`config.mk`:
```
export PLATFORM = asap7
export DESIGN_NAME = execute_lsu_multicycle
export DESIGN_NICKNAME = d
export VERILOG_FILES = /design/src/rtl/execute_lsu_multicycle.sv
export SDC_FILE = /design/constraint.sdc
export NUM_CORES = 1
export LEC_CHECK = 0
export BUFFER_PORTS_ARGS = -buffer_cell BUFx2_ASAP7_75t_R
export CORE_ASPECT_RATIO = 1.1
export CORE_MARGIN = 1
export CORE_UTILIZATION = 38
export CORNER = TC
export DETAILED_ROUTE_END_ITERATION = 12
export PLACE_DENSITY = 0.64
export SYNTH_ARGS = -nofsm -noshare
export SYNTH_HDL_FRONTEND = slang
export SYNTH_SLANG_ARGS = --single-unit
export TNS_END_PERCENT = 5
```
`constraint.sdc`:
```
# times in ps, capacitances in fF
create_clock -name clk -period 1180 [get_ports clk]
set_input_delay 118 -clock clk [delete_from_list [all_inputs] [get_ports clk]]
set_output_delay 118 -clock clk [all_outputs]
set_load 2 [all_outputs]
```
`src/rtl/execute_lsu_multicycle.sv`:
```
// execute_lsu_multicycle: load/store execute unit with multi-cycle load handshake and timeout; LSU_MISALIGN_CHECK_EN adds misalignment traps
package execute_lsu_multicycle_pkg;
  localparam int ADDR_W = 32;
  localparam int DATA_W = 32;
  localparam int ROB_ID_WIDTH = 7;
  localparam int PHY_REG_ID_WIDTH = 6;
  // op encoding: [3] store, [2] unsigned, [1:0] size
  localparam logic [3:0] OP_LB = 4'b0000, OP_LH = 4'b0001, OP_LW = 4'b0010, OP_LBU = 4'b0100, OP_LHU = 4'b0101;
  localparam logic [3:0] OP_SB = 4'b1000, OP_SH = 4'b1001, OP_SW = 4'b1010;
  localparam logic [3:0] EXC_ILLEGAL_INSTRUCTION = 4'd2, EXC_LOAD_ADDRESS_MISALIGNED = 4'd4;
  localparam logic [3:0] EXC_LOAD_ACCESS_FAULT = 4'd5, EXC_STORE_ADDRESS_MISALIGNED = 4'd6;
  typedef struct packed {
    logic enable;
    logic valid;
    logic [ROB_ID_WIDTH-1:0] rob_id;
    logic [ADDR_W-1:0] pc;
    logic [3:0] op;
    logic rd_enable;
    logic need_rename;
    logic [PHY_REG_ID_WIDTH-1:0] rd_phy;
    logic [DATA_W-1:0] src2_value;
    logic [ADDR_W-1:0] lsu_addr;
    logic has_exception;
    logic [3:0] exception_id;
    logic [ADDR_W-1:0] exception_value;
  } issue_execute_pack_t;
  typedef struct packed {
    logic enable;
    logic valid;
    logic [ROB_ID_WIDTH-1:0] rob_id;
    logic [ADDR_W-1:0] pc;
    logic rd_enable;
    logic need_rename;
    logic [PHY_REG_ID_WIDTH-1:0] rd_phy;
    logic [DATA_W-1:0] rd_value;
    logic has_exception;
    logic [3:0] exception_id;
    logic [ADDR_W-1:0] exception_value;
  } execute_wb_pack_t;
  typedef struct packed {
    logic enable;
    logic [PHY_REG_ID_WIDTH-1:0] phy_id;
    logic [DATA_W-1:0] value;
  } execute_feedback_channel_t;
  typedef struct packed {
    logic enable;
    logic flush;
  } commit_feedback_pack_t;
endpackage

module execute_lsu_multicycle
  import execute_lsu_multicycle_pkg::*;
#(
  parameter int ADDR_WIDTH = ADDR_W,
  parameter int DATA_WIDTH = DATA_W,
  parameter int TIMEOUT_CYCLES = 16
) (
  input  logic                          clk,
  input  logic                          rst,
  input  issue_execute_pack_t           issue_lsu_fifo_data_out,
  input  logic                          issue_lsu_fifo_data_out_valid,
  output logic                          issue_lsu_fifo_pop,
  output logic                          exlsu_stbuf_read_req,
  output logic [ADDR_WIDTH-1:0]         exlsu_stbuf_read_addr,
  output logic [1:0]                    exlsu_stbuf_read_size,
  input  logic                          stbuf_exlsu_read_ack,
  input  logic [DATA_WIDTH-1:0]         stbuf_exlsu_read_data,
  output logic [ROB_ID_WIDTH-1:0]       exlsu_stbuf_rob_id,
  output logic [ADDR_WIDTH-1:0]         exlsu_stbuf_write_addr,
  output logic [1:0]                    exlsu_stbuf_write_size,
  output logic [DATA_WIDTH-1:0]         exlsu_stbuf_write_data,
  output logic                          exlsu_stbuf_push,
  input  logic                          stbuf_exlsu_full,
  output execute_wb_pack_t              lsu_wb_port_data_in,
  output logic                          lsu_wb_port_we,
  output logic                          lsu_wb_port_flush,
  output execute_feedback_channel_t     lsu_execute_channel_feedback_pack,
  input  commit_feedback_pack_t         commit_feedback_pack
);
  localparam int LW = $clog2(DATA_WIDTH / 8);
  localparam int CW = $clog2(TIMEOUT_CYCLES);
  typedef enum logic {IDLE, LOAD_WAIT} state_t;
  state_t state_q, state_d;
  logic [CW-1:0] cnt_q, cnt_d;
  execute_wb_pack_t wb_q, wb_d;
  execute_feedback_channel_t fb_q, fb_d;
  logic we_q, we_d, wbf_q, wbf_d;
  issue_execute_pack_t p;
  logic flush, store, uns, done, exc, fb_en;
  logic [1:0] size;
  logic [3:0] exc_id;
  logic [ADDR_WIDTH-1:0] exc_val;
  logic [DATA_WIDTH-1:0] lane, ld_val, rd_val;
`ifdef LSU_MISALIGN_CHECK_EN
  logic mis;
  assign mis = (size == 2'b01 && p.lsu_addr[0]) || (size == 2'b10 && p.lsu_addr[1:0] != 2'b00);
`endif
  assign p = issue_lsu_fifo_data_out;
  assign flush = commit_feedback_pack.enable & commit_feedback_pack.flush;
  assign store = p.op[3];
  assign uns = p.op[2];
  assign size = p.op[1:0];
  assign lane = stbuf_exlsu_read_data >> {p.lsu_addr[LW-1:0], 3'b000};
  assign ld_val = size == 2'b00 ? (uns ? DATA_WIDTH'(lane[7:0]) : DATA_WIDTH'($signed(lane[7:0]))) :
                  size == 2'b01 ? (uns ? DATA_WIDTH'(lane[15:0]) : DATA_WIDTH'($signed(lane[15:0]))) :
                  DATA_WIDTH'($signed(lane[31:0]));
  assign exlsu_stbuf_read_addr = {p.lsu_addr[ADDR_WIDTH-1:LW], {LW{1'b0}}};
  assign exlsu_stbuf_read_size = size;
  assign exlsu_stbuf_rob_id = p.rob_id;
  assign exlsu_stbuf_write_addr = p.lsu_addr;
  assign exlsu_stbuf_write_size = size;
  assign exlsu_stbuf_write_data = size == 2'b00 ? DATA_WIDTH'(p.src2_value[7:0]) :
                                  size == 2'b01 ? DATA_WIDTH'(p.src2_value[15:0]) : DATA_WIDTH'(p.src2_value[31:0]);
  assign issue_lsu_fifo_pop = done;
  always_comb begin
    state_d = state_q;
    cnt_d = '0;
    done = 1'b0;
    exlsu_stbuf_push = 1'b0;
    exlsu_stbuf_read_req = 1'b0;
    fb_en = 1'b0;
    exc = p.has_exception;
    exc_id = p.exception_id;
    exc_val = p.exception_value;
    rd_val = '0;
    if (flush) begin
      state_d = IDLE;
    end else if (state_q == IDLE) begin
      if (issue_lsu_fifo_data_out_valid && p.enable) begin
        if (!p.valid || p.has_exception) begin
          done = 1'b1;
`ifdef LSU_MISALIGN_CHECK_EN
        end else if (mis) begin
          done = 1'b1;
          exc = 1'b1;
          exc_id = store ? EXC_STORE_ADDRESS_MISALIGNED : EXC_LOAD_ADDRESS_MISALIGNED;
          exc_val = p.lsu_addr;
`endif
        end else if (store) begin
          exlsu_stbuf_push = !stbuf_exlsu_full;
          done = !stbuf_exlsu_full;
        end else begin
          state_d = LOAD_WAIT;
        end
      end
    end else begin
      exlsu_stbuf_read_req = 1'b1;
      if (stbuf_exlsu_read_ack) begin
        done = 1'b1;
        state_d = IDLE;
        rd_val = ld_val;
        fb_en = p.rd_enable & p.need_rename;
      end else if (cnt_q == CW'(TIMEOUT_CYCLES - 1)) begin
        done = 1'b1;
        state_d = IDLE;
        exc = 1'b1;
        exc_id = EXC_LOAD_ACCESS_FAULT;
        exc_val = p.lsu_addr;
      end else begin
        cnt_d = cnt_q + 1'b1;
      end
    end
  end
  always_comb begin
    wb_d = '0;
    if (done) wb_d = '{1'b1, p.valid, p.rob_id, p.pc, p.rd_enable, p.need_rename, p.rd_phy, rd_val, exc, exc_id, exc_val};
    fb_d = fb_en ? '{1'b1, p.rd_phy, rd_val} : '0;
    we_d = done;
    wbf_d = !done;
  end
  always_ff @(posedge clk or posedge rst) begin
    if (rst) begin
      state_q <= IDLE;
      cnt_q <= '0;
      wb_q <= '0;
      fb_q <= '0;
      we_q <= 1'b0;
      wbf_q <= 1'b1;
    end else begin
      state_q <= state_d;
      cnt_q <= cnt_d;
      wb_q <= wb_d;
      fb_q <= fb_d;
      we_q <= we_d;
      wbf_q <= wbf_d;
    end
  end
  assign lsu_wb_port_data_in = wb_q;
  assign lsu_wb_port_we = we_q;
  assign lsu_wb_port_flush = wbf_q;
  assign lsu_execute_channel_feedback_pack = fb_q;
endmodule

```
==> results.ini, run 1 <==
[run_status]
status = completed

[global_route]
track_usage_pct = 9.579
grt_max_degree = 88
grt_pass1_wl_um = 4612
grt_pass1_vias = 8364
grt-ovfl-total = 0

[timing]
fin_crit_sh_pct = 34.82
worst_pin_slew_ps = 268.9
grt_setup_unrepaired = no
skew_ps = 4.936
setup-tns-final_ps = 0
drv_slew = 0
hold_violations = 0
maxSlewHeadroom_pct = 15.98
final.min_clock_period_ps = 410.8
setup_viol = 0
fmax_mhz = 2434

[detailed_routing]
avgRoutedWirePerCell_um = 2.120
first_pass_iters = 4
drt_wl_total_um = 3115
viasPerCell = 5.857
detail-route-antenna-nets = 0
dr_total_vias = 8604
drt_iter0_drc = 127
drc_errors = 0

[floorplan]
rows = 68
num_io_pins = 462
fp.dieH_um = 20.56
die_area_um2 = 387.9
die_x_um = 18.87
start_util_pct = 38.59
core_area_um2 = 308.3

[cts]
holdBufCountCts = 0
postCtsResizedCells = 0
cts-buffers-inserted = 17
cts.reportedPaths.clkPinSlew_ps = 18
clk_path_buf_depth = 2
cts.sinks = 163
cts_max_level = 4
insertion_delay_ps = 84
cts-root-buf = BUFx4
cts_tree = built
post-cts-setup-buffers = 0

[placed_design]
port_buffers = 443
place_inst = 1437
hpwl_um = 2477
gp_congestion = 0.6030

[flow_run]
drv_cap = 0

[layout]
stdcell_count = 1469
final_common_cell = BUFx2
drive_gt1_share_pct = 58.74
layout_common_cells = BUFx2 (444), AND2x2 (187), INVx1 (166)
area.growth.synth_to_final_pct = 31.84
n_antenna_cell = 0
fillers = 1659
fin_nets = 1513

[logic_synthesis]
synth-warning-count = 1
synth_top_area_share_pct = 51.94
yosysTopAreaCell = DFFASRHQNx1
synth-main-ff-cell = DFFASRHQNx1
synth_seq_cells = 163
avgSynthCellArea_um2 = 0.1439
syn_inst = 827
synth_area_leaders = DFFASRHQNx1 (52%), AND2x2 (14%), BUFx2 (6.7%)
ys_seq_area_share_pct = 51.94
ys_types = 36
syn-cell-area_um2 = 119.0
ys_async_sr_fraction_pct = 100.0

[critical_path]
r2r_start = cnt_q[0]
startpoint_type = flop
regToRegEndpoint = lsu_wb_port_data_in[102]
rrSetupSlack_ps = 809
crit_type = reg2out
max_stage_delay_ps = 78
crit_start = cnt_q[0]
crit_arrival_ps = 293
worst_r2r_path_depth = 5
crit_end = issue_lsu_fifo_pop
crit_path_end_kind = output port
slowest_stage = DFFASRHQNx1
worst-endpoint-required_ps = 1062
cp_max_fo = 5
crit_path_cell_trace = OR4x1, AND2x2, OAI22x1, BUFx2

[power_and_ir_drop]
p_sw_share_pct = 33.57
vdd_drop_max_uv = 839.9
power_frac_seq_pct = 33.6
leakagePower_nw = 119.0
p_sw_mw = 0.1022
clockPowerShare_pct = 45.9
p_int_mw = 0.2021
power_density_nw_per_um2 = 1941
power_frac_comb_pct = 20.4

[min_path]
min_path_type = in2reg

stage by stage:
| stage | worst slack (ps) | hold WS (ps) | power (mW) | utilization, % | instance area, um^2 |
|---|---|---|---|---|---|
| after floorplan | 442.4 | 68.53 | 0.1470 | - | 126.1 |
| after CTS | 763.0 | 42.61 | 0.3070 | 50.87 | 156.9 |
| after detailed placement | 714.0 | 72.14 | 0.1675 | 49.18 | 151.6 |
| after global placement | 718.3 | 71.55 | 0.1671 | 49.18 | 151.6 |
| after global routing | 756.5 | 38.81 | 0.3144 | 50.87 | 156.9 |
| final | 769.2 | 45.75 | 0.3045 | 50.87 | 156.9 |
per-layer routing:
layer,up-vias,share of wire (%),global-route usage [%],wire (um)
M1,3233,-,-,-
M2,4443,33,17.73,1023
M3,672,47,19.39,1476
M4,246,13,5.528,390
M5,6,7.1,4.503,221
M6,4,0.096,0.1133,3
M7,-,0,0,0
final cells by class:
type	instances	area (um^2)	share of cell area (%)
clock buffer	20	3.820	2.435
tie	165	7.217	4.601
timing repair buffer	446	32.62	20.79
sequential	163	61.79	39.39
tap	136	3.966	2.528
inverter	170	7.567	4.824
clock inverter	12	1.400	0.8924
multi-input combinational	357	38.48	24.53
worst min path at each step:
stage	startpoint	to	slack, ps	depth (start not counted)
final	issue_lsu_fifo_data_out[33]	lsu_wb_port_data_in[33]	46	2
after floorplan	cnt_q[3]	cnt_q[3]	69	2
after global placement	cnt_q[3]	cnt_q[3]	72	2
after global routing	issue_lsu_fifo_data_out[33]	lsu_wb_port_data_in[33]	39	2
after detailed placement	cnt_q[3]	cnt_q[3]	72	2
after CTS	issue_lsu_fifo_data_out[33]	lsu_wb_port_data_in[33]	43	2
registers in the layout (all words and copies together), names as in the netlist:
signal                             flops
lsu_wb_port_data_in                  118
lsu_execute_channel_feedback_pack     39
cnt_q                                  4
lsu_wb_port_flush                      1
state_q                                1
power by group through the flow:
stage	clock (mW)	combinational (mW)	sequential, mW
after detailed placement	0	0.0624	0.105
after global placement	0	0.0622	0.105
after floorplan	0	0.0421	0.105
after global routing	0.146	0.0654	0.103
after CTS	0.142	0.0625	0.103
final	0.140	0.0622	0.102
synthesized netlist by cell type (all sizes together), types with 2 or more instances:
master and instances:
NAND2 3, INV 170, AND3 16, OR3 3, AO211 7, OA21 51, OR4 2, BUF 135
OA211 18, AO21 25, AND2 188, AOI21 2, OA31 32, DFFASRHQN 163
cell families (layout without fill, tap and decap cells):
family / after synthesis / in the layout / share of synthesized area [%]
compound gates: 139 / 139 / 15.93
flops: 163 / 163 / 51.94
other cells: 2 / 165 / 0.07353
xor+xnor: 1 / 1 / 0.1348
simple gates: 217 / 217 / 16.27
buf+inv: 305 / 648 / 15.65
worst max-delay path, delay by kind of cell, from the launching register on:
family / cells / cell delay (ps)
compound gates: 1 / 15
buf+inv: 1 / 28
flops: 1 / 78
simple gates: 2 / 84
No activity file was read; power rests on OpenSTA's default activity.
==> inputs of run 2 (changes only) <==
Settings changed: PLACE_DENSITY 0.64 to 0.67.
Clock period 1180 ps to 373 ps, I/O delays scaled along.
==> run 2 against run 1 <==
Design area rose by 11%. Non-clock buffer count rose by 219. Power rose to 3.3 times the previous value. Combinational power rose to 3.8 times the previous value. Setup slack got worse by 750 ps. Die area did not move. Cell count rose by 15%. First-iteration DRC count rose by 42%. Register-to-register slack got worse by 740 ps. Critical endpoint unchanged. Largest cell class unchanged.
==> results.ini, run 2 (same netlist as run 1, synthesis figures left out) <==
[timing]
fin_crit_sh_pct = 95.29
maxSlewHeadroom_pct = 52.23  ; was 15.98%
drv_slew = 0  ; unchanged
fmax_mhz = 2814
setup_viol = 0  ; unchanged
final.min_clock_period_ps = 355.4
skew_ps = 5.797  ; was 4.936 ps
hold_violations = 0  ; unchanged
setup-tns-final_ps = 0  ; unchanged
grt_setup_unrepaired = no  ; unchanged
worst_pin_slew_ps = 152.9  ; was 268.9 ps

[floorplan]
die_x_um = 18.87  ; unchanged
start_util_pct = 38.59  ; unchanged
fp.dieH_um = 20.56  ; unchanged
rows = 68  ; unchanged
die_area_um2 = 387.9  ; unchanged
core_area_um2 = 308.3  ; unchanged
num_io_pins = 462  ; unchanged

[layout]
drive_gt1_share_pct = 64.56  ; was 58.74%
fin_util_pct = 56.54  ; was 50.87%
multi_input_area_um2 = 38.48  ; unchanged
regArea_um2 = 61.79  ; unchanged
layout_common_cells = BUFx2 (648), AND2x2 (187), INVx1 (166)  ; was BUFx2 (444), AND2x2 (187), INVx1 (166)
largest_reg_flops = 118  ; unchanged
area.growth.synth_to_final_pct = 46.53  ; was 31.84%
stdcell_count = 1688  ; was 1469
fillers = 1577  ; was 1659
fin_nets = 1732  ; was 1513
n_antenna_cell = 0  ; unchanged
final_common_cell = BUFx2  ; unchanged

[global_route]
gr-usage-m2_pct = 19.38  ; was 17.73%
m3_usage_pct = 21.16  ; was 19.39%
track_usage_pct = 10.20  ; was 9.579%
grt_pass1_wl_um = 4947  ; was 4612 um
use_m4_pct = 5.438  ; was 5.528%
grt_busiest_layer = M3  ; unchanged
grt_max_degree = 59  ; was 88
grt_pass1_vias = 9337  ; was 8364
grt-ovfl-total = 0  ; unchanged

[critical_path]
crit_path_cell_trace = OR4x1, AND2x2, OAI22x1, BUFx3, BUFx2  ; was OR4x1, AND2x2, OAI22x1, BUFx2
crit_path_end_kind = output port  ; unchanged
crit_buf_inv = 2  ; was 1
max_stage_delay_ps = 67  ; was 78 ps
crit_type = reg2out  ; unchanged
crit_start = cnt_q[2]  ; was cnt_q[0]
crit_arrival_ps = 318  ; was 293 ps
cp_max_fo = 9  ; was 5
worst_path_dominant_cell_family = simple AND/OR/NAND/NOR gates  ; unchanged
startpoint_type = flop  ; unchanged
r2r_start = cnt_q[2]  ; was cnt_q[0]
slowest_stage = DFFASRHQNx1  ; unchanged
worst-endpoint-required_ps = 336  ; was 1062 ps

[detailed_routing]
detail-route-antenna-nets = 0  ; unchanged
wl_m2_um = 1070  ; was 1023 um
drc_errors = 0  ; unchanged
avgRoutedWirePerCell_um = 1.969  ; was 2.120 um
first_pass_iters = 4  ; unchanged
wl_m3_um = 1640  ; was 1476 um
viasPerCell = 5.690  ; was 5.857
wl_m4_um = 417  ; was 390 um
drt_iter0_drc = 180  ; was 127
drt_wl_total_um = 3324  ; was 3115 um
dr_total_vias = 9604  ; was 8604

[cts]
cts.sinks = 163  ; unchanged
clk_path_buf_depth = 2  ; unchanged
postCtsResizedCells = 0  ; unchanged
cts.reportedPaths.clkPinSlew_ps = 17  ; was 18 ps
cts_tree = built  ; unchanged
cts-root-buf = BUFx4  ; unchanged
cts_max_level = 4  ; unchanged
insertion_delay_ps = 85  ; was 84 ps
cts-buffers-inserted = 17  ; unchanged

[min_path]
min_path_type = in2reg  ; unchanged
hold_start = issue_lsu_fifo_data_out[107]  ; was issue_lsu_fifo_data_out[33]

[power_and_ir_drop]
vdd_drop_max_uv = 3021  ; was 839.9 uV
p_total_mw = 1.016  ; was 0.3045 mW
power_density_nw_per_um2 = 5826  ; was 1941 nW/um^2
leakagePower_nw = 137.7  ; was 119.0 nW

[placed_design]
place_inst = 1447  ; was 1437
port_buffers = 443  ; unchanged
gp_congestion = 0.6064  ; was 0.6030
hpwl_um = 2527  ; was 2477 um

[run_status]
status = completed  ; unchanged

[flow_run]
drv_cap = 0  ; unchanged

## run 2: changes by cell type in the layout (fill, tap and decap cells not counted), sizes merged
cell | previous run | this run
BUF | 466 | 684
CKINVDC | 1 | 5
INV | 181 | 178
## run 2: metal layers
layer	vias up	part of all wire, %
M4	249	13
M3	719	49
M6	0	0
M2	4961	32
M5	4	5.9
M1	3671	-
M7	-	0
## run 2: cell type report
cell class	instances	share of cell area [%]
timing repair buffer	665	28.18
tap	136	2.275
tie	165	4.140
sequential	163	35.44
clock inverter	13	1.380
multi-input combinational	357	22.07
clock buffer	19	2.166
inverter	170	4.341
## run 2: power breakdown
part           total, mW  internal, mW  leakage [nW]  switching (mW)
Combinational      0.237         0.120           107           0.116
Clock              0.455         0.232          7.34           0.224
Sequential         0.324         0.319          23.6         0.00467
Total               1.02         0.671           138           0.345
## run 2: tightest hold or removal path, stage by stage
cell and delay, ps:
BUFx2 15, BUFx2 27, AND3x1 21
## run 2: stage by stage
step	hold WS, ps	setup slack, ps	cell area, um^2
finish	3.931	17.58	174.3
global route	-0.4792	3.011	174.3
CTS	0.2417	2.662	172.2
detailed placement	56.89	81.15	152.9
global placement	56.05	85.25	152.9
floorplan	38.93	24.74	126.1
## run 2: repair_timing
item,4_1_cts,5_1_grt
endpoints found under the hold margin,164,29
hold buffers,180,25
setup buffers,0,4
endpoints found under the setup margin,0,1
## run 2: worst paths after layout
path / endpoint / slack [ps] / cells after the start
worst min register to register: cnt_q[3] / 72 / 2
worst max register to register: lsu_wb_port_data_in[97] / 71 / 5
worst max-delay path: issue_lsu_fifo_pop / 18 / 5
max in group asynchronous: lsu_wb_port_data_in[39] / 248 / 5
worst min-delay path: lsu_execute_channel_feedback_pack[5] / 4 / 3
min in group asynchronous: lsu_wb_port_data_in[67] / 15 / 4
